This run uses the ASAP7 PDK with modified .lib files. The gates' delay, capacitance and power values were changed, so the results differ from those of the original ASAP7. The other PDK files (.lef, .gds, wire RC) are unchanged.

File: config.mk
export PLATFORM = asap7
export DESIGN_NAME = inst_fetch
export DESIGN_NICKNAME = d
export VERILOG_FILES = /design/src/rtl/inst_fetch.sv
export SDC_FILE = /design/constraint.sdc
export NUM_CORES = 1
export LEC_CHECK = 0
export BUFFER_PORTS_ARGS = -buffer_cell BUFx2_ASAP7_75t_R
export CAP_MARGIN = 20
export CORE_AREA = 1 1 35.5 18.5
export CORNER = TC
export CTS_CLUSTER_DIAMETER = 50
export CTS_CLUSTER_SIZE = 16
export DETAILED_ROUTE_END_ITERATION = 10
export DIE_AREA = 0 0 36.5 19.5
export HOLD_SLACK_MARGIN = 15.0
export PLACE_DENSITY = 0.46
export SYNTH_ARGS = -nofsm -noshare
export SYNTH_HDL_FRONTEND = slang
export SYNTH_SLANG_ARGS = --single-unit
export TC_NLDM_LIB_FILES = /design/modified/asap7sc7p5t_AO_RVT_TT_nldm_211120.lib /design/modified/asap7sc7p5t_INVBUF_RVT_TT_nldm_220122.lib /design/modified/asap7sc7p5t_OA_RVT_TT_nldm_211120.lib /design/modified/asap7sc7p5t_SIMPLE_RVT_TT_nldm_211120.lib /design/modified/asap7sc7p5t_SEQ_RVT_TT_nldm_220123.lib
File: constraint.sdc
# times in ps, capacitances in fF
create_clock -name clk -period 250 [get_ports clk]
set_clock_uncertainty 20 [all_clocks]
set_input_delay 50 -clock clk [delete_from_list [all_inputs] [get_ports clk]]
set_output_delay 50 -clock clk [all_outputs]
set_load 1 [all_outputs]
File: src/rtl/inst_fetch.sv
// -----------------------------------------------------------------------------
// inst_fetch -- instruction fetch front end
//
// Holds the program counter and drives word-aligned addresses to a
// combinational instruction memory. Each returned word is stored in a small
// FIFO together with the address it came from. Decode drains the FIFO through
// a valid/ready handshake. A redirect from branch/jump resolution reloads the
// PC and empties the FIFO in the same edge.
//
// Parameters
//   RESET_PC        PC loaded on reset (low two bits forced to zero)
//   BUF_DEPTH       FIFO entries, power of two, at least 2
//
// Ports
//   clk             in   1    clock, rising edge
//   rst             in   1    asynchronous reset, active low
//   imem_addr       out  32   fetch byte address, always word aligned
//   imem_data       in   32   instruction word for imem_addr, same cycle
//   redirect_valid  in   1    redirect request
//   redirect_pc     in   32   redirect target byte address
//   inst_valid      out  1    FIFO head holds an instruction
//   inst            out  32   FIFO head instruction word
//   inst_pc         out  32   byte address of the head instruction
//   inst_ready      in   1    decode accepts the head this cycle
//   buf_count       out  CW   FIFO occupancy, CW = $clog2(BUF_DEPTH)+1
// -----------------------------------------------------------------------------
module inst_fetch #(
    parameter logic [31:0] RESET_PC  = 32'h0,
    parameter int          BUF_DEPTH = 2
) (
    input  logic                         clk,
    input  logic                         rst,
    output logic [31:0]                  imem_addr,
    input  logic [31:0]                  imem_data,
    input  logic                         redirect_valid,
    input  logic [31:0]                  redirect_pc,
    output logic                         inst_valid,
    output logic [31:0]                  inst,
    output logic [31:0]                  inst_pc,
    input  logic                         inst_ready,
    output logic [$clog2(BUF_DEPTH):0]   buf_count
);

    localparam int                PTR_W   = $clog2(BUF_DEPTH);
    localparam int                CNT_W   = PTR_W + 1;
    localparam logic [CNT_W-1:0]  DEPTH_C = CNT_W'(BUF_DEPTH);
    localparam logic [31:0]       PC_RST  = RESET_PC & 32'hFFFF_FFFC;

    logic [31:0]       r_pc;
    logic [PTR_W-1:0]  r_wr_ptr;
    logic [PTR_W-1:0]  r_rd_ptr;
    logic [CNT_W-1:0]  r_count;
    logic [31:0]       r_hold_inst;
    logic [31:0]       r_hold_pc;
    logic [31:0]       r_buf_inst [BUF_DEPTH];
    logic [31:0]       r_buf_pc   [BUF_DEPTH];

    logic              w_valid;
    logic              w_pop;
    logic              w_push;
    logic [31:0]       w_head_inst;
    logic [31:0]       w_head_pc;

    assign w_valid     = (r_count != '0);
    assign w_pop       = w_valid & inst_ready;
    // A full FIFO may still fetch when the head leaves in the same cycle,
    // which keeps a one-per-cycle stream free of bubbles.
    assign w_push      = ~redirect_valid & ((r_count < DEPTH_C) | w_pop);
    assign w_head_inst = r_buf_inst[r_rd_ptr];
    assign w_head_pc   = r_buf_pc[r_rd_ptr];

    // Control state: PC, pointers, occupancy, and the last-shown head copy.
    always_ff @(posedge clk or negedge rst) begin
        if (!rst) begin
            r_pc        <= PC_RST;
            r_wr_ptr    <= '0;
            r_rd_ptr    <= '0;
            r_count     <= '0;
            r_hold_inst <= '0;
            r_hold_pc   <= '0;
        end else begin
            // Remember what decode currently sees so the outputs can hold it
            // once the FIFO drains or is flushed.
            if (w_valid) begin
                r_hold_inst <= w_head_inst;
                r_hold_pc   <= w_head_pc;
            end
            if (redirect_valid) begin
                r_pc     <= redirect_pc & 32'hFFFF_FFFC;
                r_wr_ptr <= '0;
                r_rd_ptr <= '0;
                r_count  <= '0;
            end else begin
                if (w_push) begin
                    r_pc     <= r_pc + 32'd4;
                    r_wr_ptr <= r_wr_ptr + PTR_W'(1);
                end
                if (w_pop) begin
                    r_rd_ptr <= r_rd_ptr + PTR_W'(1);
                end
                case ({w_push, w_pop})
                    2'b10:   r_count <= r_count + CNT_W'(1);
                    2'b01:   r_count <= r_count - CNT_W'(1);
                    default: r_count <= r_count;
                endcase
            end
        end
    end

    // FIFO storage is pure data and needs no reset: entries are only read
    // while the occupancy says they were written.
    always_ff @(posedge clk) begin
        if (w_push) begin
            r_buf_inst[r_wr_ptr] <= imem_data;
            r_buf_pc[r_wr_ptr]   <= r_pc;
        end
    end

    assign imem_addr  = r_pc;
    assign inst_valid = w_valid;
    assign inst       = w_valid ? w_head_inst : r_hold_inst;
    assign inst_pc    = w_valid ? w_head_pc   : r_hold_pc;
    assign buf_count  = r_count;

endmodule

File: asap7_excerpts/config.mk
# From asap7/config.mk (excerpt)
# The design's config.mk overrides what is set with ?=.
export DONT_USE_CELLS          = *x1p*_ASAP7* *xp*_ASAP7*
export DONT_USE_CELLS          += SDF* ICG*
export IO_PLACER_H             ?= M4
export IO_PLACER_V             ?= M5
export MIN_ROUTING_LAYER       ?= M2
export MIN_CLK_ROUTING_LAYER   ?= M4
export MAX_ROUTING_LAYER       ?= M7
File: asap7_excerpts/tech.lef
# From asap7/lef/asap7_tech_1x_201209.lef (excerpt)
LAYER M2
  TYPE ROUTING ;
  DIRECTION HORIZONTAL ;
  WIDTH 0.018 ;
  PITCH 0.045 0.036 ;
END M2
LAYER M3
  TYPE ROUTING ;
  DIRECTION VERTICAL ;
  PITCH 0.036 ;
  WIDTH 0.018 ;
END M3
LAYER M4
  TYPE ROUTING ;
  DIRECTION HORIZONTAL ;
  PITCH 0.048 ;
  WIDTH 0.024 ;
END M4
LAYER M5
  TYPE ROUTING ;
  DIRECTION VERTICAL ;
  PITCH 0.048 ;
  WIDTH 0.024 ;
END M5
LAYER M6
  TYPE ROUTING ;
  DIRECTION HORIZONTAL ;
  PITCH 0.064 ;
  WIDTH 0.032 ;
END M6
LAYER M7
  TYPE ROUTING ;
  DIRECTION VERTICAL ;
  PITCH 0.064 ;
  WIDTH 0.032 ;
  TYPE ROUTING ;
  DIRECTION VERTICAL ;
END M7
# From asap7/lef/asap7sc7p5t_28_R_1x_220121a.lef (excerpt)
SITE asap7sc7p5t
  CLASS CORE ;
  SIZE 0.054 BY 0.270 ;
END asap7sc7p5t
File: asap7_excerpts/setRC.tcl
# From asap7/setRC.tcl (excerpt)
# Resistance in kohm and capacitance in fF, per um of wire. Final timing uses extracted values instead.
set_layer_rc -layer M2 -resistance 4.62311E-02 -capacitance 1.84542E-01
set_layer_rc -layer M3 -resistance 3.63251E-02 -capacitance 1.53955E-01
set_layer_rc -layer M4 -resistance 2.03083E-02 -capacitance 1.89434E-01
set_layer_rc -layer M5 -resistance 1.93005E-02 -capacitance 1.71593E-01
set_layer_rc -layer M6 -resistance 1.18619E-02 -capacitance 1.76146E-01
set_layer_rc -layer M7 -resistance 1.25311E-02 -capacitance 1.47030E-01
set_wire_rc -signal -resistance 3.23151E-02 -capacitance 1.73323E-01
set_wire_rc -clock -resistance 5.13971E-02 -capacitance 1.44549E-01
File: asap7_excerpts/modified/cells.lib
/* modified .lib: these are not the original PDK's values */
/* Excerpt of the modified library that the flow read. Cells: for some kinds of gate, the type with
   the most instances after synthesis. Some cells of the worst setup path after layout are included.
   Some of that path's arcs have their delay table, with only the index points near the path's slews
   and loads. Of an arc's conditions, only those that set its delay on the path are kept. Further
   tables are examples, with their first few index points only. All files have the units and
   conditions of the first. Other cells, attributes and tables are omitted. */
/* /design/modified/asap7sc7p5t_AO_RVT_TT_nldm_211120.lib (modified) */
library (asap7sc7p5t_AO_RVT_TT_nldm_211120) {
  delay_model : table_lookup;
  capacitive_load_unit (1,ff);
  leakage_power_unit : "1pW";
  time_unit : "1ps";
  voltage_unit : "1V";
  input_threshold_pct_fall : 50;
  input_threshold_pct_rise : 50;
  nom_voltage : 0.7;
  output_threshold_pct_fall : 50;
  output_threshold_pct_rise : 50;
  slew_lower_threshold_pct_fall : 10;
  slew_lower_threshold_pct_rise : 10;
  slew_upper_threshold_pct_fall : 90;
  slew_upper_threshold_pct_rise : 90;
  lu_table_template (delay_template_7x7_x1) {
    variable_1 : input_net_transition;
    variable_2 : total_output_net_capacitance;
  }
  cell (AO21x1_ASAP7_75t_R) {
    area : 0.08748;
    leakage_power () {
      value : 116.48;
    }
    pin (Y) {
      direction : output;
      function : "(A1 * A2) + (B)";
      max_capacitance : 46.08;
      timing () {
        related_pin : "B";
        timing_sense : positive_unate;
        timing_type : combinational;
        when : "(!A1 * A2)";
        cell_fall (delay_template_7x7_x1) {
          index_1 ("5, 10");
          index_2 ("0.72, 1.44, 2.88");
          values ( \
            "11.0293, 12.6464, 15.4378", \
            "11.691, 13.3082, 16.0979" \
          );
        }
      }
    }
    pin (A1) {
      direction : input;
      capacitance : 0.533784;
      rise_capacitance : 0.533784;
      fall_capacitance : 0.52558;
    }
    pin (A2) {
      direction : input;
      capacitance : 0.547219;
      rise_capacitance : 0.547219;
      fall_capacitance : 0.546826;
    }
    pin (B) {
      direction : input;
      capacitance : 0.547908;
      rise_capacitance : 0.54193;
      fall_capacitance : 0.547908;
    }
  }
}
/* /design/modified/asap7sc7p5t_INVBUF_RVT_TT_nldm_220122.lib (modified) */
library (asap7sc7p5t_INVBUF_RVT_TT_nldm_211120) {
  lu_table_template (delay_template_7x7_x1) {
    variable_1 : input_net_transition;
    variable_2 : total_output_net_capacitance;
  }
  cell (BUFx10_ASAP7_75t_R) {
    area : 0.20412;
    pin (Y) {
      direction : output;
      function : "A";
      max_capacitance : 368.64;
      timing () {
        related_pin : "A";
        timing_sense : positive_unate;
        timing_type : combinational;
        cell_rise (delay_template_7x7_x1) {
          index_1 ("10, 20, 40");
          index_2 ("5.76, 11.52");
          values ( \
            "14.356, 16.4687", \
            "16.7424, 18.8368", \
            "20.9244, 23.0481" \
          );
        }
      }
    }
    pin (A) {
      direction : input;
      capacitance : 0.917274;
      rise_capacitance : 0.917274;
      fall_capacitance : 0.917115;
    }
  }
  cell (BUFx2_ASAP7_75t_R) {
    area : 0.0729;
    leakage_power () {
      value : 135.062;
    }
    pin (Y) {
      direction : output;
      function : "A";
      max_capacitance : 92.16;
    }
    pin (A) {
      direction : input;
      capacitance : 0.406052;
      rise_capacitance : 0.406052;
      fall_capacitance : 0.406015;
    }
  }
  cell (INVx1_ASAP7_75t_R) {
    area : 0.04374;
    leakage_power () {
      value : 70.5991;
    }
    pin (Y) {
      direction : output;
      function : "!A";
      max_capacitance : 46.08;
      timing () {
        related_pin : "A";
        timing_sense : negative_unate;
        timing_type : combinational;
        cell_rise (delay_template_7x7_x1) {
          index_1 ("5, 10");
          index_2 ("0.72, 1.44");
          values ( \
            "5.31851, 7.57776", \
            "6.69851, 8.94424" \
          );
        }
      }
    }
    pin (A) {
      direction : input;
      capacitance : 0.632327;
      rise_capacitance : 0.632327;
      fall_capacitance : 0.63204;
    }
  }
}
/* /design/modified/asap7sc7p5t_OA_RVT_TT_nldm_211120.lib (modified) */
library (asap7sc7p5t_OA_RVT_TT_nldm_211120) {
  lu_table_template (delay_template_7x7_x1) {
    variable_1 : input_net_transition;
    variable_2 : total_output_net_capacitance;
  }
  power_lut_template (power_template_7x7_x1) {
    variable_1 : input_transition_time;
    variable_2 : total_output_net_capacitance;
  }
  cell (OA211x2_ASAP7_75t_R) {
    area : 0.11664;
    pin (Y) {
      direction : output;
      function : "(A1 * B * C) + (A2 * B * C)";
      max_capacitance : 92.16;
      timing () {
        related_pin : "C";
        timing_sense : positive_unate;
        timing_type : combinational;
        when : "(A1 * A2 * B)";
        cell_fall (delay_template_7x7_x1) {
          index_1 ("5, 10, 20");
          index_2 ("1.44, 2.88");
          values ( \
            "28.1244, 31.2061", \
            "29.3724, 32.4721", \
            "31.999, 35.0954" \
          );
        }
      }
    }
    pin (A1) {
      direction : input;
      capacitance : 0.409997;
      rise_capacitance : 0.405823;
      fall_capacitance : 0.409997;
    }
    pin (A2) {
      direction : input;
      capacitance : 0.434203;
      rise_capacitance : 0.433987;
      fall_capacitance : 0.434203;
    }
    pin (B) {
      direction : input;
      capacitance : 0.330802;
      rise_capacitance : 0.330802;
      fall_capacitance : 0.325541;
    }
    pin (C) {
      direction : input;
      capacitance : 0.339741;
      rise_capacitance : 0.339741;
      fall_capacitance : 0.332519;
    }
  }
  cell (OA21x2_ASAP7_75t_R) {
    area : 0.10206;
    leakage_power () {
      value : 170.709;
    }
    pin (Y) {
      direction : output;
      function : "(A1 * B) + (A2 * B)";
      max_capacitance : 92.16;
      internal_power () {
        related_pin : "B";
        when : "(!A1 * A2)";
        rise_power (power_template_7x7_x1) {
          index_1 ("5, 10");
          index_2 ("1.44, 2.88, 5.76");
          values ( \
            "0.171632, 0.179926, 0.188341", \
            "0.167973, 0.176017, 0.184647" \
          );
        }
      }
    }
    pin (A1) {
      direction : input;
      capacitance : 0.465935;
      rise_capacitance : 0.459602;
      fall_capacitance : 0.465935;
    }
    pin (A2) {
      direction : input;
      capacitance : 0.491308;
      rise_capacitance : 0.490496;
      fall_capacitance : 0.491308;
    }
    pin (B) {
      direction : input;
      capacitance : 0.481029;
      rise_capacitance : 0.481029;
      fall_capacitance : 0.474693;
    }
  }
}
/* /design/modified/asap7sc7p5t_SIMPLE_RVT_TT_nldm_211120.lib (modified) */
library (asap7sc7p5t_SIMPLE_RVT_TT_nldm_211120) {
  lu_table_template (delay_template_7x7_x1) {
    variable_1 : input_net_transition;
    variable_2 : total_output_net_capacitance;
  }
  power_lut_template (power_template_7x7_x1) {
    variable_1 : input_transition_time;
    variable_2 : total_output_net_capacitance;
  }
  cell (AND2x2_ASAP7_75t_R) {
    area : 0.08748;
    leakage_power () {
      value : 304.066;
    }
    pin (Y) {
      direction : output;
      function : "(A * B)";
      max_capacitance : 92.16;
      timing () {
        related_pin : "A";
        timing_sense : positive_unate;
        timing_type : combinational;
        cell_rise (delay_template_7x7_x1) {
          index_1 ("5, 10");
          index_2 ("1.44, 2.88, 5.76");
          values ( \
            "15.1086, 17.8946, 22.7351", \
            "16.0504, 18.828, 23.6871" \
          );
        }
      }
    }
    pin (A) {
      direction : input;
      capacitance : 0.468826;
      rise_capacitance : 0.468826;
      fall_capacitance : 0.456;
    }
    pin (B) {
      direction : input;
      capacitance : 0.510532;
      rise_capacitance : 0.510244;
      fall_capacitance : 0.510532;
    }
  }
  cell (NAND2x1_ASAP7_75t_R) {
    area : 0.08748;
    leakage_power () {
      value : 180.646;
    }
    pin (Y) {
      direction : output;
      function : "(!A) + (!B)";
      max_capacitance : 46.08;
      internal_power () {
        related_pin : "B";
        rise_power (power_template_7x7_x1) {
          index_1 ("5, 10, 20");
          index_2 ("0.72, 1.44, 2.88");
          values ( \
            "0.263697, 0.274187, 0.282683", \
            "0.253323, 0.261542, 0.271048", \
            "0.243061, 0.249314, 0.258786" \
          );
        }
      }
    }
    pin (A) {
      direction : input;
      capacitance : 0.752539;
      rise_capacitance : 0.752539;
      fall_capacitance : 0.725018;
    }
    pin (B) {
      direction : input;
      capacitance : 0.752652;
      rise_capacitance : 0.751521;
      fall_capacitance : 0.752652;
    }
  }
  cell (NAND2x2_ASAP7_75t_R) {
    area : 0.1458;
    pin (Y) {
      direction : output;
      function : "(!A) + (!B)";
      max_capacitance : 92.16;
      timing () {
        related_pin : "B";
        timing_sense : negative_unate;
        timing_type : combinational;
        cell_fall (delay_template_7x7_x1) {
          index_1 ("5, 10");
          index_2 ("1.44, 2.88");
          values ( \
            "5.95472, 7.84823", \
            "7.36933, 9.31759" \
          );
        }
      }
    }
    pin (A) {
      direction : input;
      capacitance : 1.46076;
      rise_capacitance : 1.46076;
      fall_capacitance : 1.40413;
    }
    pin (B) {
      direction : input;
      capacitance : 1.55004;
      rise_capacitance : 1.54899;
      fall_capacitance : 1.55004;
    }
  }
  cell (NOR2x1_ASAP7_75t_R) {
    area : 0.08748;
    leakage_power () {
      value : 122.274;
    }
    pin (Y) {
      direction : output;
      function : "(!A * !B)";
      max_capacitance : 46.08;
      timing () {
        related_pin : "A";
        timing_sense : negative_unate;
        timing_type : combinational;
        cell_rise (delay_template_7x7_x1) {
          index_1 ("5, 10, 20");
          index_2 ("0.72, 1.44");
          values ( \
            "6.83716, 8.90402", \
            "7.94484, 10.028", \
            "9.70351, 12.0216" \
          );
        }
      }
    }
    pin (A) {
      direction : input;
      capacitance : 0.741006;
      rise_capacitance : 0.71317;
      fall_capacitance : 0.741006;
    }
    pin (B) {
      direction : input;
      capacitance : 0.752713;
      rise_capacitance : 0.752713;
      fall_capacitance : 0.750885;
    }
  }
  cell (OR3x1_ASAP7_75t_R) {
    area : 0.08748;
    leakage_power () {
      value : 141.265;
    }
    pin (Y) {
      direction : output;
      function : "(A) + (B) + (C)";
      max_capacitance : 46.08;
      timing () {
        related_pin : "A";
        timing_sense : positive_unate;
        timing_type : combinational;
        cell_rise (delay_template_7x7_x1) {
          index_1 ("5, 10");
          index_2 ("0.72, 1.44");
          values ( \
            "12.3734, 15.2195", \
            "13.9318, 16.7725" \
          );
        }
      }
    }
    pin (A) {
      direction : input;
      capacitance : 0.414056;
      rise_capacitance : 0.414056;
      fall_capacitance : 0.412588;
    }
    pin (B) {
      direction : input;
      capacitance : 0.387143;
      rise_capacitance : 0.37922;
      fall_capacitance : 0.387143;
    }
    pin (C) {
      direction : input;
      capacitance : 0.387344;
      rise_capacitance : 0.378681;
      fall_capacitance : 0.387344;
    }
  }
  cell (TIEHIx1_ASAP7_75t_R) {
    area : 0.04374;
    leakage_power () {
      value : 1.10481;
    }
    pin (H) {
      direction : output;
      function : "1";
    }
  }
  cell (XNOR2x2_ASAP7_75t_R) {
    area : 0.16038;
    leakage_power () {
      value : 279.114;
    }
    pin (Y) {
      direction : output;
      function : "(A * B) + (!A * !B)";
      max_capacitance : 92.16;
      timing () {
        related_pin : "A";
        timing_sense : positive_unate;
        timing_type : combinational;
        when : "B";
        cell_rise (delay_template_7x7_x1) {
          index_1 ("5, 10, 20");
          index_2 ("1.44, 2.88, 5.76");
          values ( \
            "16.5346, 19.3251, 24.1172", \
            "17.4064, 20.1965, 24.9896", \
            "19.1039, 21.8848, 26.66" \
          );
        }
      }
    }
    pin (A) {
      direction : input;
      capacitance : 0.855936;
      rise_capacitance : 0.852186;
      fall_capacitance : 0.855936;
    }
    pin (B) {
      direction : input;
      capacitance : 0.827506;
      rise_capacitance : 0.827506;
      fall_capacitance : 0.735478;
    }
  }
}
/* /design/modified/asap7sc7p5t_SEQ_RVT_TT_nldm_220123.lib (modified) */
library (asap7sc7p5t_SEQ_RVT_TT_nldm_220123) {
  lu_table_template (delay_template_7x7) {
    variable_1 : input_net_transition;
    variable_2 : total_output_net_capacitance;
  }
  power_lut_template (passive_power_template_7x1) {
    variable_1 : input_transition_time;
  }
  cell (DFFASRHQNx1_ASAP7_75t_R) {
    area : 0.37908;
    pin (QN) {
      direction : output;
      function : "IQN";
      max_capacitance : 46.08;
      timing () {
        related_pin : "CLK";
        timing_sense : non_unate;
        timing_type : rising_edge;
        cell_rise (delay_template_7x7) {
          index_1 ("5, 10");
          index_2 ("1.44, 2.88, 5.76");
          values ( \
            "36.1425, 41.601, 50.6296", \
            "37.2452, 42.7075, 51.7366" \
          );
        }
      }
    }
    pin (CLK) {
      direction : input;
      capacitance : 0.379577;
      rise_capacitance : 0.379577;
      fall_capacitance : 0.378099;
    }
    pin (D) {
      direction : input;
      capacitance : 0.460577;
      rise_capacitance : 0.460577;
      fall_capacitance : 0.458179;
    }
    pin (RESETN) {
      direction : input;
      capacitance : 0.606628;
      rise_capacitance : 0.606628;
      fall_capacitance : 0.604606;
    }
    pin (SETN) {
      direction : input;
      capacitance : 0.885149;
      rise_capacitance : 0.883337;
      fall_capacitance : 0.885149;
    }
    ff (IQN,IQNN) {
      clear : "!SETN";
      clocked_on : "CLK";
      next_state : "!D";
      preset : "!RESETN";
    }
  }
  cell (DFFHQNx1_ASAP7_75t_R) {
    area : 0.2916;
    leakage_power () {
      value : 372.174;
    }
    pin (QN) {
      direction : output;
      function : "IQN";
      max_capacitance : 46.08;
    }
    pin (CLK) {
      direction : input;
      capacitance : 0.389284;
      rise_capacitance : 0.389063;
      fall_capacitance : 0.389284;
      internal_power () {
        when : "(!D * !QN)";
        fall_power (passive_power_template_7x1) {
          index_1 ("5, 10");
          values ( \
            "0.918139, 0.912648" \
          );
        }
      }
    }
    pin (D) {
      direction : input;
      capacitance : 0.458234;
      rise_capacitance : 0.458234;
      fall_capacitance : 0.455679;
    }
    ff (IQN,IQNN) {
      clocked_on : "CLK";
      next_state : "!D";
    }
  }
}
Results with the modified .lib:
Use of the excerpt's cells after synthesis
{"cell_type": "INVx1", "n": 166, "area_um2": 7.261}
{"cell_type": "NAND2x1", "n": 159, "area_um2": 13.909}
{"cell_type": "DFFHQNx1", "n": 124, "area_um2": 36.158}
{"cell_type": "AO21x1", "n": 110, "area_um2": 9.623}
{"cell_type": "OA21x2", "n": 99, "area_um2": 10.104}
{"cell_type": "DFFASRHQNx1", "n": 98, "area_um2": 37.150}
{"cell_type": "BUFx2", "n": 79, "area_um2": 5.759}
{"cell_type": "OA211x2", "n": 67, "area_um2": 7.815}
{"cell_type": "AND2x2", "n": 51, "area_um2": 4.461}
{"cell_type": "OR3x1", "n": 22, "area_um2": 1.925}
{"cell_type": "XNOR2x2", "n": 11, "area_um2": 1.764}
{"cell_type": "NOR2x1", "n": 7, "area_um2": 0.612}
{"cell_type": "TIEHIx1", "n": 1, "area_um2": 0.044}
{"cell_type": "types not in the excerpt (21)", "n": 84, "area_um2": 10.483}
{"cell_type": "total", "n": 1078, "area_um2": 147.068}

Cell delays on the worst setup path of the routed design
Loads are pin plus wire capacitance. Wire resistance can move a delay away from a plain table lookup.
{"block": "layout_path_start", "kind": "reg-to-output", "launch_clock_arrival_ps": 51.4}
{"cell_type": "DFFASRHQNx1", "pins": "CLK->QN", "edge_in_out": "rise->rise", "wire_delay_in_ps": 0.0, "in_slew_ps": 9.2, "load_cap_fF": 1.95, "cell_delay_ps": 39.0, "out_arrival_ps": 90.4}
{"cell_type": "BUFx10", "pins": "A->Y", "edge_in_out": "rise->rise", "wire_delay_in_ps": 0.1, "in_slew_ps": 20.0, "load_cap_fF": 10.80, "cell_delay_ps": 17.6, "out_arrival_ps": 108.1}
{"cell_type": "BUFx12f", "pins": "A->Y", "edge_in_out": "rise->rise", "wire_delay_in_ps": 0.4, "in_slew_ps": 12.0, "load_cap_fF": 11.18, "cell_delay_ps": 11.6, "out_arrival_ps": 120.2}
{"cell_type": "BUFx12f", "pins": "A->Y", "edge_in_out": "rise->rise", "wire_delay_in_ps": 4.0, "in_slew_ps": 16.2, "load_cap_fF": 6.95, "cell_delay_ps": 12.7, "out_arrival_ps": 136.9}
{"cell_type": "NAND2x2", "pins": "B->Y", "edge_in_out": "rise->fall", "wire_delay_in_ps": 1.1, "in_slew_ps": 8.0, "load_cap_fF": 0.39, "cell_delay_ps": 5.4, "out_arrival_ps": 143.5}
{"cell_type": "OA211x2", "pins": "C->Y", "edge_in_out": "fall->fall", "wire_delay_in_ps": 0.0, "in_slew_ps": 6.2, "load_cap_fF": 0.77, "cell_delay_ps": 27.0, "out_arrival_ps": 170.5}
{"cell_type": "AO21x1", "pins": "B->Y", "edge_in_out": "fall->fall", "wire_delay_in_ps": 0.1, "in_slew_ps": 9.9, "load_cap_fF": 1.33, "cell_delay_ps": 13.0, "out_arrival_ps": 183.6}
{"cell_type": "BUFx3", "pins": "A->Y", "edge_in_out": "fall->fall", "wire_delay_in_ps": 0.1, "in_slew_ps": 7.7, "load_cap_fF": 1.37, "cell_delay_ps": 11.6, "out_arrival_ps": 195.3}
{"block": "layout_capture", "t_arrival_ps": 195.5, "required_time_ps": 180.0, "slack_ps": -15.5}

Results with the modified .lib:
==> out/metrics.csv <==
stage;metric;value;unit
power_and_ir_drop;worst vdd ir;0.00650;V
critical_path;CP top delay family;buffers and inverters;
cts;Sink Count;222;
critical_path;delay of the slowest critical-path stage;39;ps
critical_path;cell repeated most along the worst path;BUFx12f;
yosys;Yosys warnings;1;
yosys;Compound-Gate Fraction of Synth Area;21.8;%
sta;Tcrit/Tclk final;106;%
cts;clock buffer count from CTS;17;
cts;clk root buf;BUFx8;
critical_path;WP data arrival;195;ps
yosys;fraction of registers with async set/reset;44.1;%
yosys;largest family of logic cells by synthesized area;compound AO/OA/AOI/OAI gates;
cts;Reg clk slew, reported paths;9;ps
cts;CTS tree;done;
die;Starting Density;24.7;%
critical_path;Critical Path Slowest Stage Cell;DFFASRHQNx1;
drt;Post-DRT Antenna Nets;0;
drt;Detailed Route WL;4110;um
drt;1st-pass router iterations;4;
die;Die Height;19.5;um
finish;ant diodes;0;
sta;setup TNS;-741;ps
drt;Detailed Route Iter0 Violations;129;
die;die width;36.5;um
finish;Final Non-Filler Cells;1716;
run;number of max-cap violations;0;
critical_path;CP bufs+invs;4;
finish;share of cells above drive strength 1;46.4;%
global_route;largest net degree at the start of global routing;63;
placed_design;dpl hpwl;2630;um
critical_path;Crit. End Element;output pin;
global_route;vias in the first global route;10655;
power_and_ir_drop;Leak Pwr;203;nW
die;Rows;64;
outcome;failing checks;negative setup slack;
critical_path;cells along the critical path;BUFx10 > BUFx12f > BUFx12f > NAND2x2 > OA211x2 > AO21x1 > BUFx3;
placed_design;I/O Buffers;162;
finish;nets;1614;
drt;DRC Markers;0;
sta;unrepaired setup endpoints after global routing;true;
critical_path;worst setup path category;register to output pin;
placed_design;GPL Wtd Cong;0.548;
sta;endpoints failing hold;0;
global_route;global route total overflow;0;
critical_path;largest fanout on the critical path;6;
die;# IOs;167;
yosys;dominant synthesized flop cell;DFFHQNx1;
outcome;status;complete, but fails checks;
yosys;mapped cell area;147;um2
sta;minimum clock period;265;ps
cts;H-tree depth;1;
sta;hold slack;17.9;ps
yosys;simple-gate area share of the yosys netlist;17.8;%
die;Core Region;595;um2
drt;vias per cell;6.67;
sta;Slew Limit Fails;0;
yosys;Adder-Cell Fraction of Synth Area;0;%
sta;Max Clk Rate;3.77;GHz
global_route;first-pass GRT wire length;6020;um
power_and_ir_drop;Final Total Pwr;4.27;mW
power_and_ir_drop;PwrDens;21900;nW/um2
yosys;FF+latch count, synth;222;
yosys;Netlist cell types;34;
global_route;GRT Util Overall;6.74;%
sta;# setup viols final;62;
yosys;XOR/XNOR share of the synthesized area;1.20;%
yosys;Avg Cell Area, Syn;0.136;um2
drt;WL/cell;2.40;um
cts;worst skew pair latency;53;ps
sta;Slew headroom;74.7;%
yosys;synthesized netlist cell count;1078;
min_path;worst hold path class;register to register;
drt;routed vias;11452;
die;Die Area;712;um2
cts;maximum clock path buffer count;3;
placed_design;cell total after placement;1476;
sta;worst-margin pin slew;80.9;ps
sta;Final Worst Setup Slack;-15.5;ps
yosys;register area share after synthesis;49.8;%
critical_path;CP startpoint kind;register;
critical_path;CP required;180;ps
finish;Area Growth Syn to Fin;32.6;%
cell type report:
class                           instances  area [um2]
Inverter                              166        7.36
Fill cell                            2841         400
Timing Repair Buffer                  433        38.2
Tap cell                              161        4.69
Multi-Input combinational cell        605        61.2
Sequential cell                       222        73.3
Timing Repair inverter                  1       0.102
Clock buffer                           28        5.86
Tie cell                              100        4.37
through the flow:
stage | worst slack, ps | utilization, % | cell area [um2]
final | -15.5 | 32.8 | 195
after global routing | -26.5 | 32.8 | 195
after CTS | -16.6 | 32.3 | 192
after detailed placement | 14.7 | 28.2 | 168
after global placement | 15.8 | 28.2 | 168
after floorplan | 15.4 | - | 151
cells in the final DEF, fill, tap and decap left out, drive strengths merged, types with 7 or more instances in the layout:
cell | netlist | final
OR3 | 22 | 22
AO22 | 7 | 7
INV | 166 | 167
OR5 | 12 | 12
NOR2 | 7 | 7
XNOR2 | 11 | 11
DFFHQN | 124 | 124
OAI21 | 7 | 7
OR4 | 20 | 20
TIEHI | 1 | 98
OA211 | 67 | 67
DFFASRHQN | 98 | 98
AO21 | 110 | 110
BUF | 83 | 461
OA21 | 99 | 99
AND2 | 51 | 51
NAND2 | 159 | 159
kinds of logic after synthesis:
family                    Yosys count
AOI/OAI and AO/OA                 306
xor gates and xnor gates           11
buffers and inverters             249
DFF                               222
other                               2
and+or+nand+nor                   288
synth_stat cells (2+ instances only):
cell | number | area [um2]
INVx1 | 166 | 7.26
NAND2x1 | 159 | 13.9
DFFHQNx1 | 124 | 36.2
AO21x1 | 110 | 9.62
OA21x2 | 99 | 10.1
DFFASRHQNx1 | 98 | 37.1
BUFx2 | 79 | 5.76
OA211x2 | 67 | 7.81
AND2x2 | 51 | 4.46
OR3x1 | 22 | 1.92
OR4x1 | 20 | 2.04
OR5x1 | 12 | 1.40
XNOR2x2 | 11 | 1.76
AO22x1 | 7 | 0.919
NOR2x1 | 7 | 0.612
OAI21x1 | 7 | 0.816
AND3x1 | 6 | 0.525
AO31x2 | 4 | 0.933
BUFx6f | 4 | 0.583
NOR3x1 | 4 | 0.642
OR2x2 | 4 | 0.350
AOI21x1 | 3 | 0.350
AND4x1 | 2 | 0.204
AO32x1 | 2 | 0.233
state kept, by name, indices dropped and copies added, names as in the netlist:
name	cells
imem_addr	30
buf_count	2
r_buf_inst	64
r_hold_pc	32
r_buf_pc	60
r_rd_ptr	1
r_wr_ptr	1
r_hold_inst	32
worst min-delay path: stages, from the launching register on:
cell and delay (ps):
DFFHQNx1 30, INVx1 6, AO21x1 10
per-layer routing:
layer  wire length, um  part of all wire (%)  GRT usage [%]  vias up
M7                   0                     0              0        -
M6                   0                     0              0        0
M5                 158                   3.8           1.52        0
M4                 333                   8.1           2.23      152
M3                1610                    39           11.3      583
M2                2010                    49           18.2     6378
M1                   -                     -              -     4339
report_power, final:
part | internal (mW) | switching, mW
Combinational | 0.696 | 0.428
Sequential | 2.19 | 0.107
Clock | 0.505 | 0.337
final timing paths:
path	startpoint	to	slack [ps]	depth (start not counted)
setup / recovery	r_rd_ptr$_DFFE_PN0P_	inst[12]	-15	7
max in group asynchronous	rst	r_hold_inst[22]$_DFF_PN0_	160	4
hold / removal	r_buf_inst[1][11]$_DFFE_PP_	r_buf_inst[1][11]$_DFFE_PP_	18	2
setup reg to reg	imem_addr[22]$_DFFE_PN0P_	imem_addr[27]$_DFFE_PN0P_	8	4
hold reg to reg	r_buf_inst[1][11]$_DFFE_PP_	r_buf_inst[1][11]$_DFFE_PP_	18	2
min in group asynchronous	rst	r_hold_pc[29]$_DFF_PN0_	18	4
repair_timing:
| item | CTS | global route |
|---|---|---|
| endpoints found under the setup margin | 64 | 62 |
| setup buffers | 25 | 10 |
| gates cloned | 8 | 5 |
| resized for setup | 93 | 36 |
| pin swaps | 33 | 17 |
| endpoints found under the hold margin | 147 | 0 |
| hold buffers | 166 | 0 |
(Power assumes the default switching activity.)
